### config.mk
export PLATFORM = asap7
export DESIGN_NAME = dm_block_copy
export DESIGN_NICKNAME = d
export VERILOG_FILES = /design/src/rtl/dm_block_copy.sv
export SDC_FILE = /design/constraint.sdc
export NUM_CORES = 1
export LEC_CHECK = 0
export ABC_AREA = 1
export BUFFER_PORTS_ARGS = -buffer_cell BUFx2_ASAP7_75t_R
export CORE_MARGIN = 3
export CORE_UTILIZATION = 25
export CORNER = BC
export CTS_CLUSTER_DIAMETER = 30
export DETAILED_ROUTE_END_ITERATION = 10
export SLEW_MARGIN = 20
export SYNTH_ARGS = -nofsm -noshare
export SYNTH_HDL_FRONTEND = slang
export SYNTH_SLANG_ARGS = --single-unit
### constraint.sdc
# times in ps, capacitances in fF
create_clock -name clk -period 180 [get_ports clk]
set_input_delay 9 -clock clk [delete_from_list [all_inputs] [get_ports clk]]
set_output_delay 9 -clock clk [all_outputs]
set_load 2 [all_outputs]
### src/rtl/dm_block_copy.sv
// rtl/dm_block_copy.sv - forward data-memory block copy, one word per READ/WRITE pair.
// Optional running checksum of copied words is enabled by defining DM_COPY_CHECKSUM_EN.
module dm_block_copy #(
  parameter int AW = 16,
  parameter int DW = 16
) (
  input  logic          clk,
  input  logic          reset,
  input  logic          start,
  input  logic [AW-1:0] src,
  input  logic [AW-1:0] dst,
  input  logic [AW-1:0] len,
  output logic          busy,
  output logic          done,
  output logic [AW-1:0] dm_addr,
  output logic [DW-1:0] dm_din,
  output logic          dm_we,
  input  logic [DW-1:0] dm_dout,
  output logic [DW-1:0] checksum
);

  typedef enum logic [1:0] {
    S_IDLE  = 2'd0,
    S_READ  = 2'd1,
    S_WRITE = 2'd2,
    S_DONE  = 2'd3
  } state_t;

  state_t        r_state;
  state_t        w_next;
  logic [AW-1:0] r_src_ptr;
  logic [AW-1:0] r_dst_ptr;
  logic [AW-1:0] r_remaining;
  logic [DW-1:0] r_data;
  logic          w_accept;
  logic          w_last;

  assign w_accept = (r_state == S_IDLE) && start && (len != '0);
  assign w_last   = (r_remaining == AW'(1));

  always_ff @(posedge clk or negedge reset) begin
    if (!reset) r_state <= S_IDLE;
    else        r_state <= w_next;
  end

  always_comb begin
    w_next = r_state;
    case (r_state)
      S_IDLE:  if (start) w_next = (len != '0) ? S_READ : S_DONE;
      S_READ:  w_next = S_WRITE;
      S_WRITE: w_next = w_last ? S_DONE : S_READ;
      S_DONE:  w_next = S_IDLE;
      default: w_next = S_IDLE;
    endcase
  end

  // Pointers wrap naturally at 2^AW; no range checking is intended.
  always_ff @(posedge clk or negedge reset) begin
    if (!reset) begin
      r_src_ptr   <= '0;
      r_dst_ptr   <= '0;
      r_remaining <= '0;
      r_data      <= '0;
    end else begin
      case (r_state)
        S_IDLE: begin
          if (w_accept) begin
            r_src_ptr   <= src;
            r_dst_ptr   <= dst;
            r_remaining <= len;
          end
        end
        S_READ:  r_data <= dm_dout;
        S_WRITE: begin
          r_src_ptr   <= r_src_ptr + AW'(1);
          r_dst_ptr   <= r_dst_ptr + AW'(1);
          r_remaining <= r_remaining - AW'(1);
        end
        default: ;
      endcase
    end
  end

`ifdef DM_COPY_CHECKSUM_EN
  logic [DW-1:0] r_checksum;

  always_ff @(posedge clk or negedge reset) begin
    if (!reset)                   r_checksum <= '0;
    else if (w_accept)            r_checksum <= '0;
    else if (r_state == S_WRITE)  r_checksum <= r_checksum + r_data;
  end

  assign checksum = r_checksum;
`else
  assign checksum = '0;
`endif

  // Outputs are pure state decodes so an async reset drops dm_we at once.
  always_comb begin
    busy    = 1'b0;
    done    = 1'b0;
    dm_we   = 1'b0;
    dm_din  = '0;
    dm_addr = r_src_ptr;
    case (r_state)
      S_READ:  busy = 1'b1;
      S_WRITE: begin
        busy    = 1'b1;
        dm_we   = 1'b1;
        dm_din  = r_data;
        dm_addr = r_dst_ptr;
      end
      S_DONE:  done = 1'b1;
      default: ;
    endcase
  end

endmodule

==> results of run 1 <==
-- flip-flops by register name (all words and copies together), names as in the netlist --
name	count
r_state	2
r_remaining	16
r_data	16
r_src_ptr	16
r_dst_ptr	16
-- final cells by class --
cell class,count,area (um2)
fillers,1437,178
multi-input cells,434,47.1
repair buffers,355,33.2
flip-flops and latches,66,25.0
well taps,126,3.67
tie cells,82,3.59
inverters,44,2.03
clock buffers,13,1.57
clock inverters,3,0.248
-- through the flow --
| step | util | cell area, um2 | std cells |
|---|---|---|---|
| 2_1_floorplan | - | 79.2 | 677 |
| 5_1_grt | 0.395 | 116 | 1123 |
| 3_5_place_dp | 0.313 | 92.4 | 923 |
| 6_report | 0.395 | 116 | 1123 |
| 4_1_cts | 0.385 | 114 | 1116 |
| 3_3_place_gp | 0.313 | 92.4 | 923 |
-- path summary, 6_finish.rpt --
check                                         endpoint  slack (ps)  cells after the start
min reg2reg                r_remaining[15]$_DFFE_PN0P_          50                      3
max in group asynchronous       r_data[15]$_DFFE_PN0P_         131                      5
max                                        dm_addr[13]         -32                      6
max reg2reg                   r_dst_ptr[4]$_DFFE_PN0P_         -28                     10
min                           r_dst_ptr[7]$_DFFE_PN0P_           2                      5
min in group asynchronous    r_dst_ptr[15]$_DFFE_PN0P_           8                      5
-- power by group through the flow --
stage               Sequential (mW)  Clock [mW]  Combinational (mW)
finish                         1.27       0.441                4.08
global route                   1.29       0.464                4.25
CTS                            1.26       0.445                3.87
detailed placement             1.25           0                3.05
global placement               1.25           0                3.04
floorplan                      1.26           0                2.37
-- cells in the mapped netlist, types with 5 or more instances --
cell type / count
AO21x2: 16
NAND3x1: 7
INVx1: 41
OA21x2: 21
XOR2x2: 12
NAND2x1: 87
OAI21x1: 52
DFFASRHQNx1: 66
BUFx2: 29
NOR2x2: 5
NOR2x1: 99
AND2x2: 25
AOI21x1: 22
BUFx3: 15
AO21x1: 46
AND3x1: 18
-- worst reg2reg max path: cells and delay by family, from the launching register on --
kind / cells / stage delay [ps]
AND/OR/NAND/NOR: 4 / 39
buffers and inverters: 4 / 78
flip-flops: 1 / 47
AO/OA/AOI/OAI: 2 / 31
-- layer usage --
metal / track usage / up-vias / share of wire
M7: 0 / - / 0
M6: 0 / 0 / 0
M5: 0.0167 / 0 / 0.045
M4: 0.0321 / 59 / 0.14
M3: 0.0936 / 357 / 0.45
M2: 0.103 / 3613 / 0.36
M1: - / 2608 / -
-- kinds of logic after synthesis --
family / after synthesis / share of synthesized area
and+or+nand+nor: 258 / 0.319
DFF: 66 / 0.331
xor gates and xnor gates: 14 / 0.0299
other: 2 / 0.00116
AOI/OAI and AO/OA: 162 / 0.227
buffers and inverters: 95 / 0.0913
-- what timing repair did --
item	4_1_cts	5_1_grt
pin swaps	13	15
endpoints found under the setup margin	67	84
setup buffers	29	3
hold buffers	140	3
gates resized for setup	123	39
endpoints found under the hold margin	89	3
gates cloned	8	3
==> results.txt, run 1 <==
Status - finished, violations left
Failing checks - negative setup slack
Buf/Inv on CP - 4
Area grow syn2layout - 54.1%
Root buf cell - BUFx4
Largest delay contributor family on the critical path - buffers and inverters
Most used cell, CP - BUFx3
Post-Synthesis Cell Area - 75.5 um2
Die outline area - 547 um2
# rows - 63
Ranking of synthesized cells by area - DFFASRHQNx1 (33%), NOR2x1 (11%), NAND2x1 (10%), OAI21x1 (8.0%), AO21x1 (5.3%)
Crit path arrival time - 203 ps
CP max stage cell - DFFASRHQNx1
Most common cell after layout, fill and taps aside - BUFx2
Yosys reg bits - 66
H-tree levels - 3
Synth top area share - 0.331
Clock sinks - 66
Die Height - 23.4 um
Clk pwr share - 0.076
Setup ws final - -32.1 ps
Pwr/cell area - 49700 nW/um2
Worst path cell trace - BUFx3 -> BUFx4f -> AND3x4 -> BUFx3 -> AO21x1 -> BUFx3
Crit-path max cell delay - 47 ps
Worst min path class - in -> reg
Sequential fraction of design power - 0.219
First-pass DRT Iterations - 3
Slew margin rel. - 0.688
Num ports - 118
Vias in the first global route - 6436
Critical path class - reg -> out
Dpl hpwl - 1680 um
Longest Clk Path Bufs - 2
Residual DRC - 0
Net count, final - 1059
Net Sw Frac - 0.426
Final setup viols - 82
Synth cell types - 33
Worst-path clk slew - 17 ps
Starting density of the core - 0.256
Post-Route Setup TNS - -1982 ps
Yosys Warn Count - 1
Leak pwr - 69.4 nW
Pre-CTS setup slack - -2.87 ps
Worst-Skew Late Latency - 48 ps
Fin Hold WS - 1.96 ps
Synth Flop Type - DFFASRHQNx1
Maximum VDD drop - 0.0158 V
Avg Cell Area, Syn - 0.127 um2
Seq/Total Area, Yosys - 0.331
Int Pwr - 3.32 mW
Crit path required time - 171 ps
Wire length on M3 - 1040 um
Antenna diode count - 0
Total power - 5.79 mW
Sw Pwr - 2.47 mW
First-pass GRT wire length - 3500 um
Most frequent cells in the layout - BUFx2 (215), BUFx3 (87), NAND2x1 (73)
PortBufs - 101
Fmax - 4720 MHz
Asr flop ratio synth - 1.00
Routed vias/inst - 5.91
Largest net degree at the start of global routing - 35
Share of cells above drive strength 1 - 0.518
Biggest area consumer among synthesized cells - DFFASRHQNx1
RSZ-0062 raised after global routing - true
CP startpoint - r_state[0]$_DFFE_PN0P_
Routed M2 length - 836 um
Per-cell routed wire length - 2.04 um
DIE WIDTH - 23.4 um
Worst reg2reg path startpoint - r_state[0]$_DFFE_PN0P_
GR Util All Layers - 0.0501
Final GP Congestion - 0.545
Fin crit share - 1.18
Max-cap violation count - 0
TritonCTS buffer count - 9
Fin crit period - 212 ps
M4 WL - 310 um
Slew @ Worst Pin - 100 ps
Startpoint Class - flip-flop
DRT iter0 DRCs - 98
DR vias - 6637
Post-DRT Antenna Nets - 0
Comb power frac - 0.705
Critical Path End Type - output port
Gr ovfl total - 0
Max-slew violation count - 0
Final WL - 2290 um
Syn Inst Count - 597
TritonCTS clock tree - built
Count of final hold-check violations - 0
Crit-path max FO - 9
Hold Crit Start - dst[7]
Core Region - 295 um2
Clock Skews - 3.06 ps
Power figures use the tool's default switching activity.
==> run 2, diff against run 1 <==
- ABC_AREA: 1 -> 0
- CORE_UTILIZATION: 25 -> 50
- PLACE_DENSITY: not set -> 0.79
==> results.txt, run 2 <==
Vias in the first global route - 6386
Clock sinks - 66
Most common cell after layout, fill and taps aside - BUFx2
Yosys Warn Count - 1
Clock Skews - 5.09 ps
Core Region - 121 um2
Crit path arrival time - 249 ps
Avg Cell Area, Syn - 0.136 um2
Maximum VDD drop - 0.0226 V
TritonCTS clock tree - built
TritonCTS buffer count - 9
Cell with the most instances after synthesis - DFFASRHQNx1
Longest Clk Path Bufs - 2
# rows - 40
DRT iter0 DRCs - 263
Slew @ Worst Pin - 122 ps
Pwr/cell area - 43800 nW/um2
Synth Flop Type - DFFASRHQNx1
Fmax - 4660 MHz
Fill cells - 404
Num ports - 118
Total power - 4.58 mW
Antenna diode count - 0
Synth top area share - 0.392
Critical Path End Type - flip-flop
Final GP Congestion - 0.583
Routed M2 length - 667 um
Yosys reg bits - 66
Die Height - 17.3 um
Max-slew violation count - 0
Startpoint Class - flip-flop
GR Util All Layers - 0.0903
Worst-Skew Late Latency - 50 ps
Final WL - 2560 um
First-pass GRT wire length - 3470 um
Design area - 105 um2
Sequential cell area - 25.0 um2
Fin crit share - 1.19
Area of the multi-input gates - 35.3 um2
Largest net degree at the start of global routing - 67
Syn Inst Count - 471
Post-Synthesis Cell Area - 63.9 um2
First-pass DRT Iterations - 5
Share of cells above drive strength 1 - 0.538
Area grow syn2layout - 63.9%
Count of final hold-check violations - 0
Crit path required time - 215 ps
H-tree levels - 3
Fin crit period - 215 ps
Failing checks - negative setup slack
Asr flop ratio synth - 1.00
Routed vias/inst - 7.31
M4 WL - 417 um
Wire length on M3 - 1330 um
Synth top cells by count - DFFASRHQNx1 (66), AO21x1 (62), NOR2x1 (45), BUFx2 (42), AOI21x1 (27)
RSZ-0062 raised after global routing - true
Starting density of the core - 0.527
Leak pwr - 62.6 nW
Worst min path class - in -> reg
Ranking of synthesized cells by area - DFFASRHQNx1 (39%), AO21x1 (8.5%), NOR2x1 (6.2%), AOI21x1 (4.9%), BUFx2 (4.8%)
Post-DRT Antenna Nets - 0
Critical path class - reg -> reg
PortBufs - 101
Status - finished, violations left
Placement Cell Area - 79.6 um2
Dpl cells - 745
Per-cell routed wire length - 2.63 um
Crit-path max FO - 7
Root buf cell - BUFx4
Most frequent cells in the layout - BUFx2 (219), BUFx3 (90), DFFASRHQNx1 (66), TIEHIx1 (66), AO21x1 (62)
Slew margin rel. - 0.620
Seq/Total Area, Yosys - 0.392
DR vias - 7117
Synth cell types - 34
DIE WIDTH - 17.3 um
Post-Route Setup TNS - -2160 ps
Gr ovfl total - 0
Finished Layout Cells - 973
Residual DRC - 0
Net count, final - 955
Worst-path clk slew - 17 ps
Setup ws final - -34.6 ps
Dpl hpwl - 1410 um
Die outline area - 299 um2
Max-cap violation count - 0
Final setup viols - 98
Biggest area consumer among synthesized cells - DFFASRHQNx1
## run 2: changes by cell type after synthesis, moves of 13 or more
cell,previous run,this run
AND2x2,25,4
AO21x1,46,62
AO21x2,16,0
AO22x1,0,17
BUFx2,29,42
INVx1,41,22
NAND2x1,87,8
NOR2x1,99,45
OAI21x1,52,13
OR3x1,0,22
## run 2: final cells by class
class / count / share of cell area
Sequential cell: 66 / 0.239
Tap cell: 80 / 0.0223
Tie cell: 82 / 0.0343
Clock buffer: 13 / 0.0156
Timing Repair Buffer: 380 / 0.339
Inverter: 23 / 0.0104
Clock inverter: 3 / 0.00223
Multi-Input combinational cell: 326 / 0.337
## run 2: power breakdown
part	internal (mW)	switching [mW]
clock	0.234	0.224
sequential	0.965	0.277
combinational	1.55	1.34
total	2.74	1.84
## run 2: metal layers
layer  global-route usage  share of wire
M2                  0.168           0.26
M3                  0.195           0.52
M4                 0.0417           0.16
M5                 0.0320          0.057
M6                      0              0
M7                      0              0
## run 2: what timing repair did
action                                  in CTS  in global routing
gates resized for setup                    107                 55
hold buffers                               142                  5
setup buffers                               45                  9
endpoints found under the setup margin      69                 90
endpoints found under the hold margin      131                  7
pin swaps                                   21                 22
gates cloned                                10                  3
## run 2: path summary, 6_finish.rpt
kind | endpoint | slack, ps | depth (start not counted) | start
worst max-delay path | r_src_ptr[13]$_DFFE_PN0P_ | -35 | 9 | r_state[0]$_DFFE_PN0P_
worst min-delay path | r_remaining[14]$_DFFE_PN0P_ | 0.6 | 4 | len[14]
worst max register to register | r_src_ptr[13]$_DFFE_PN0P_ | -35 | 9 | r_state[0]$_DFFE_PN0P_
worst min register to register | r_remaining[11]$_DFFE_PN0P_ | 42 | 1 | r_remaining[11]$_DFFE_PN0P_
max in group asynchronous | r_remaining[11]$_DFFE_PN0P_ | 132 | 5 | reset
min in group asynchronous | r_dst_ptr[6]$_DFFE_PN0P_ | 8 | 5 | reset
## run 2: cells by family after synthesis
logic type,synth area share
other cells,0.00137
simple gates,0.202
buf+inv,0.0858
compound gates,0.319
flops,0.392
## run 2: stage by stage
step / setup slack (ps) / utilization / hold WS (ps)
floorplan: -21.3 / - / -7.90
global placement: -13.2 / 0.656 / 23.8
detailed placement: -15.4 / 0.656 / 24.1
CTS: -23.4 / 0.831 / 0.0138
global route: -38.1 / 0.863 / 0.0912
finish: -34.6 / 0.863 / 0.626
## run 2: worst max-delay path, cell delays in order, from the launching register on
cell,delay [ps]
DFFASRHQNx1,46
BUFx3,19
BUFx6f,13
BUFx6f,11
OA21x2,15
BUFx6f,14
OA21x2,25
BUFx3,20
AO32x1,23
AOI211x1,12
==> run 3, diff against run 2 <==
- CORE_UTILIZATION: 50 -> 55
- PLACE_DENSITY: 0.79 -> 0.82
- clock period: 180 -> 270 ps (I/O delays scaled with it)
==> results.txt, run 3 (synthesis gave the netlist of run 2 again) <==
Status - finished clean
Area of the multi-input gates - 33.3 um2
TritonCTS buffer count - 9
Longest Clk Path Bufs - 2
Placement Cell Area - 73.8 um2
Per-cell routed wire length - 2.19 um
Global route hottest layer - M2
Leak pwr - 38.5 nW
Most common cell after layout, fill and taps aside - BUFx2
Sw Pwr - 0.946 mW
Fin crit period - 264 ps
PortBufs - 101
Net count, final - 777
GR M2 Demand/Resource - 0.146
Fin Hold WS - 1.12 ps
Total power - 2.25 mW
Post-DRT Antenna Nets - 0
Vias in the first global route - 5205
Share of cells above drive strength 1 - 0.381
Most frequent cells in the layout - BUFx2 (193), DFFASRHQNx1 (66), TIEHIx1 (66)
Routed vias/inst - 7.15
Residual DRC - 0
Design area - 82.3 um2
Int Pwr - 1.31 mW
Critical Path End Type - output port
Root buf cell - BUFx4
Die outline area - 281 um2
Maximum VDD drop - 0.0126 V
Post-Route Setup TNS - 0 ps
Clock Skews - 3.09 ps
# rows - 39
Largest net degree at the start of global routing - 90
Crit-path max FO - 89
H-tree levels - 3
Die Height - 16.8 um
Max-slew violation count - 0
Dpl hpwl - 1250 um
Worst-Skew Late Latency - 47 ps
Starting density of the core - 0.564
Fill cells - 568
First-pass GRT wire length - 2660 um
DRT iter0 DRCs - 203
Slew @ Worst Pin - 168 ps
GR Util All Layers - 0.0725
R2r setup slk - 40 ps
Clk pwr share - 0.130
Area grow syn2layout - 28.9%
Slew margin rel. - 0.475
Sequential fraction of design power - 0.404
Fmax - 3790 MHz
First-pass DRT Iterations - 4
Num ports - 118
Worst min path class - in -> async
Comb power frac - 0.466
DIE WIDTH - 16.8 um
M3 GRT Util - 0.134
Count of final hold-check violations - 0
M4 usage - 0.0407
Worst-path clk slew - 17 ps
TritonCTS clock tree - built
DR vias - 5666
Net Sw Frac - 0.420
Final setup viols - 0
Fin crit share - 0.977
Crit path required time - 257 ps
Max-cap violation count - 0
Gr ovfl total - 0
Antenna diode count - 0
Startpoint Class - flip-flop
Crit path arrival time - 250 ps
Final GP Congestion - 0.549
RSZ-0062 raised after global routing - false
Pwr/cell area - 27400 nW/um2
Core Region - 113 um2
Sequential cell area - 25.0 um2
Final WL - 1740 um
Critical path class - reg -> out
Clock sinks - 66
==> run 3: cell types whose count changed in the layout (fill, tap and decap cells not counted), sizes merged <==
cell,before,now
BUF,393,218
OR3,25,24
OA21,27,26
INV,26,24
==> run 3: metal layers <==
metal	routed length (um)	vias up
M7	0	-
M6	0	0
M5	135	0
M4	266	94
M3	800	453
M2	533	3028
M1	-	2091
==> run 3: final cells by class <==
type / instances / share of cell area
Tap cell: 78 / 0.0276
Timing Repair Buffer: 204 / 0.186
Clock inverter: 1 / 0.000885
Inverter: 23 / 0.0127
Clock buffer: 14 / 0.0212
Sequential cell: 66 / 0.304
Multi-Input combinational cell: 324 / 0.404
Tie cell: 82 / 0.0436
==> run 3: worst paths after layout <==
check | startpoint | to | cells after the start
setup / recovery | r_state[1]$_DFFE_PN0P_ | dm_addr[11] | 6
hold / removal | reset | r_src_ptr[5]$_DFFE_PN0P_ | 2
setup reg to reg | r_src_ptr[0]$_DFFE_PN0P_ | r_src_ptr[14]$_DFFE_PN0P_ | 5
hold reg to reg | r_remaining[3]$_DFFE_PN0P_ | r_remaining[3]$_DFFE_PN0P_ | 1
max in group asynchronous | reset | r_src_ptr[14]$_DFFE_PN0P_ | 2
min in group clk | src[5] | r_src_ptr[5]$_DFFE_PN0P_ | 5
==> run 3: what timing repair did <==
item,CTS,global route
endpoints found under the setup margin,3,5
resized for setup,1,2
hold endpoints to repair,62,0
setup buffers,0,0
hold buffers,91,0
==> run 3: power groups by stage <==
stage | clock network (mW) | logic (mW) | registers [mW]
2_1_floorplan | 0 | 0.906 | 0.851
3_3_place_gp | 0 | 1.00 | 0.911
3_5_place_dp | 0 | 1.01 | 0.917
4_1_cts | 0.293 | 1.05 | 0.907
5_1_grt | 0.305 | 1.10 | 0.925
6_report | 0.294 | 1.05 | 0.911
==> run 3: stage by stage <==
stage           util  std cells  worst slack [ps]
4_1_cts        0.727        792              3.04
6_report       0.728        792              6.31
3_5_place_dp   0.652        686              42.1
2_1_floorplan      -        551              63.3
3_3_place_gp   0.652        686              45.1
5_1_grt        0.728        792              4.14
==> run 3: critical path, stage by stage, from the launching register on <==
cell,delay [ps]
DFFASRHQNx1,56
INVx2,22
NAND2x2,11
BUFx8,41
NAND2x1,19
OA21x2,18
BUFx2,16
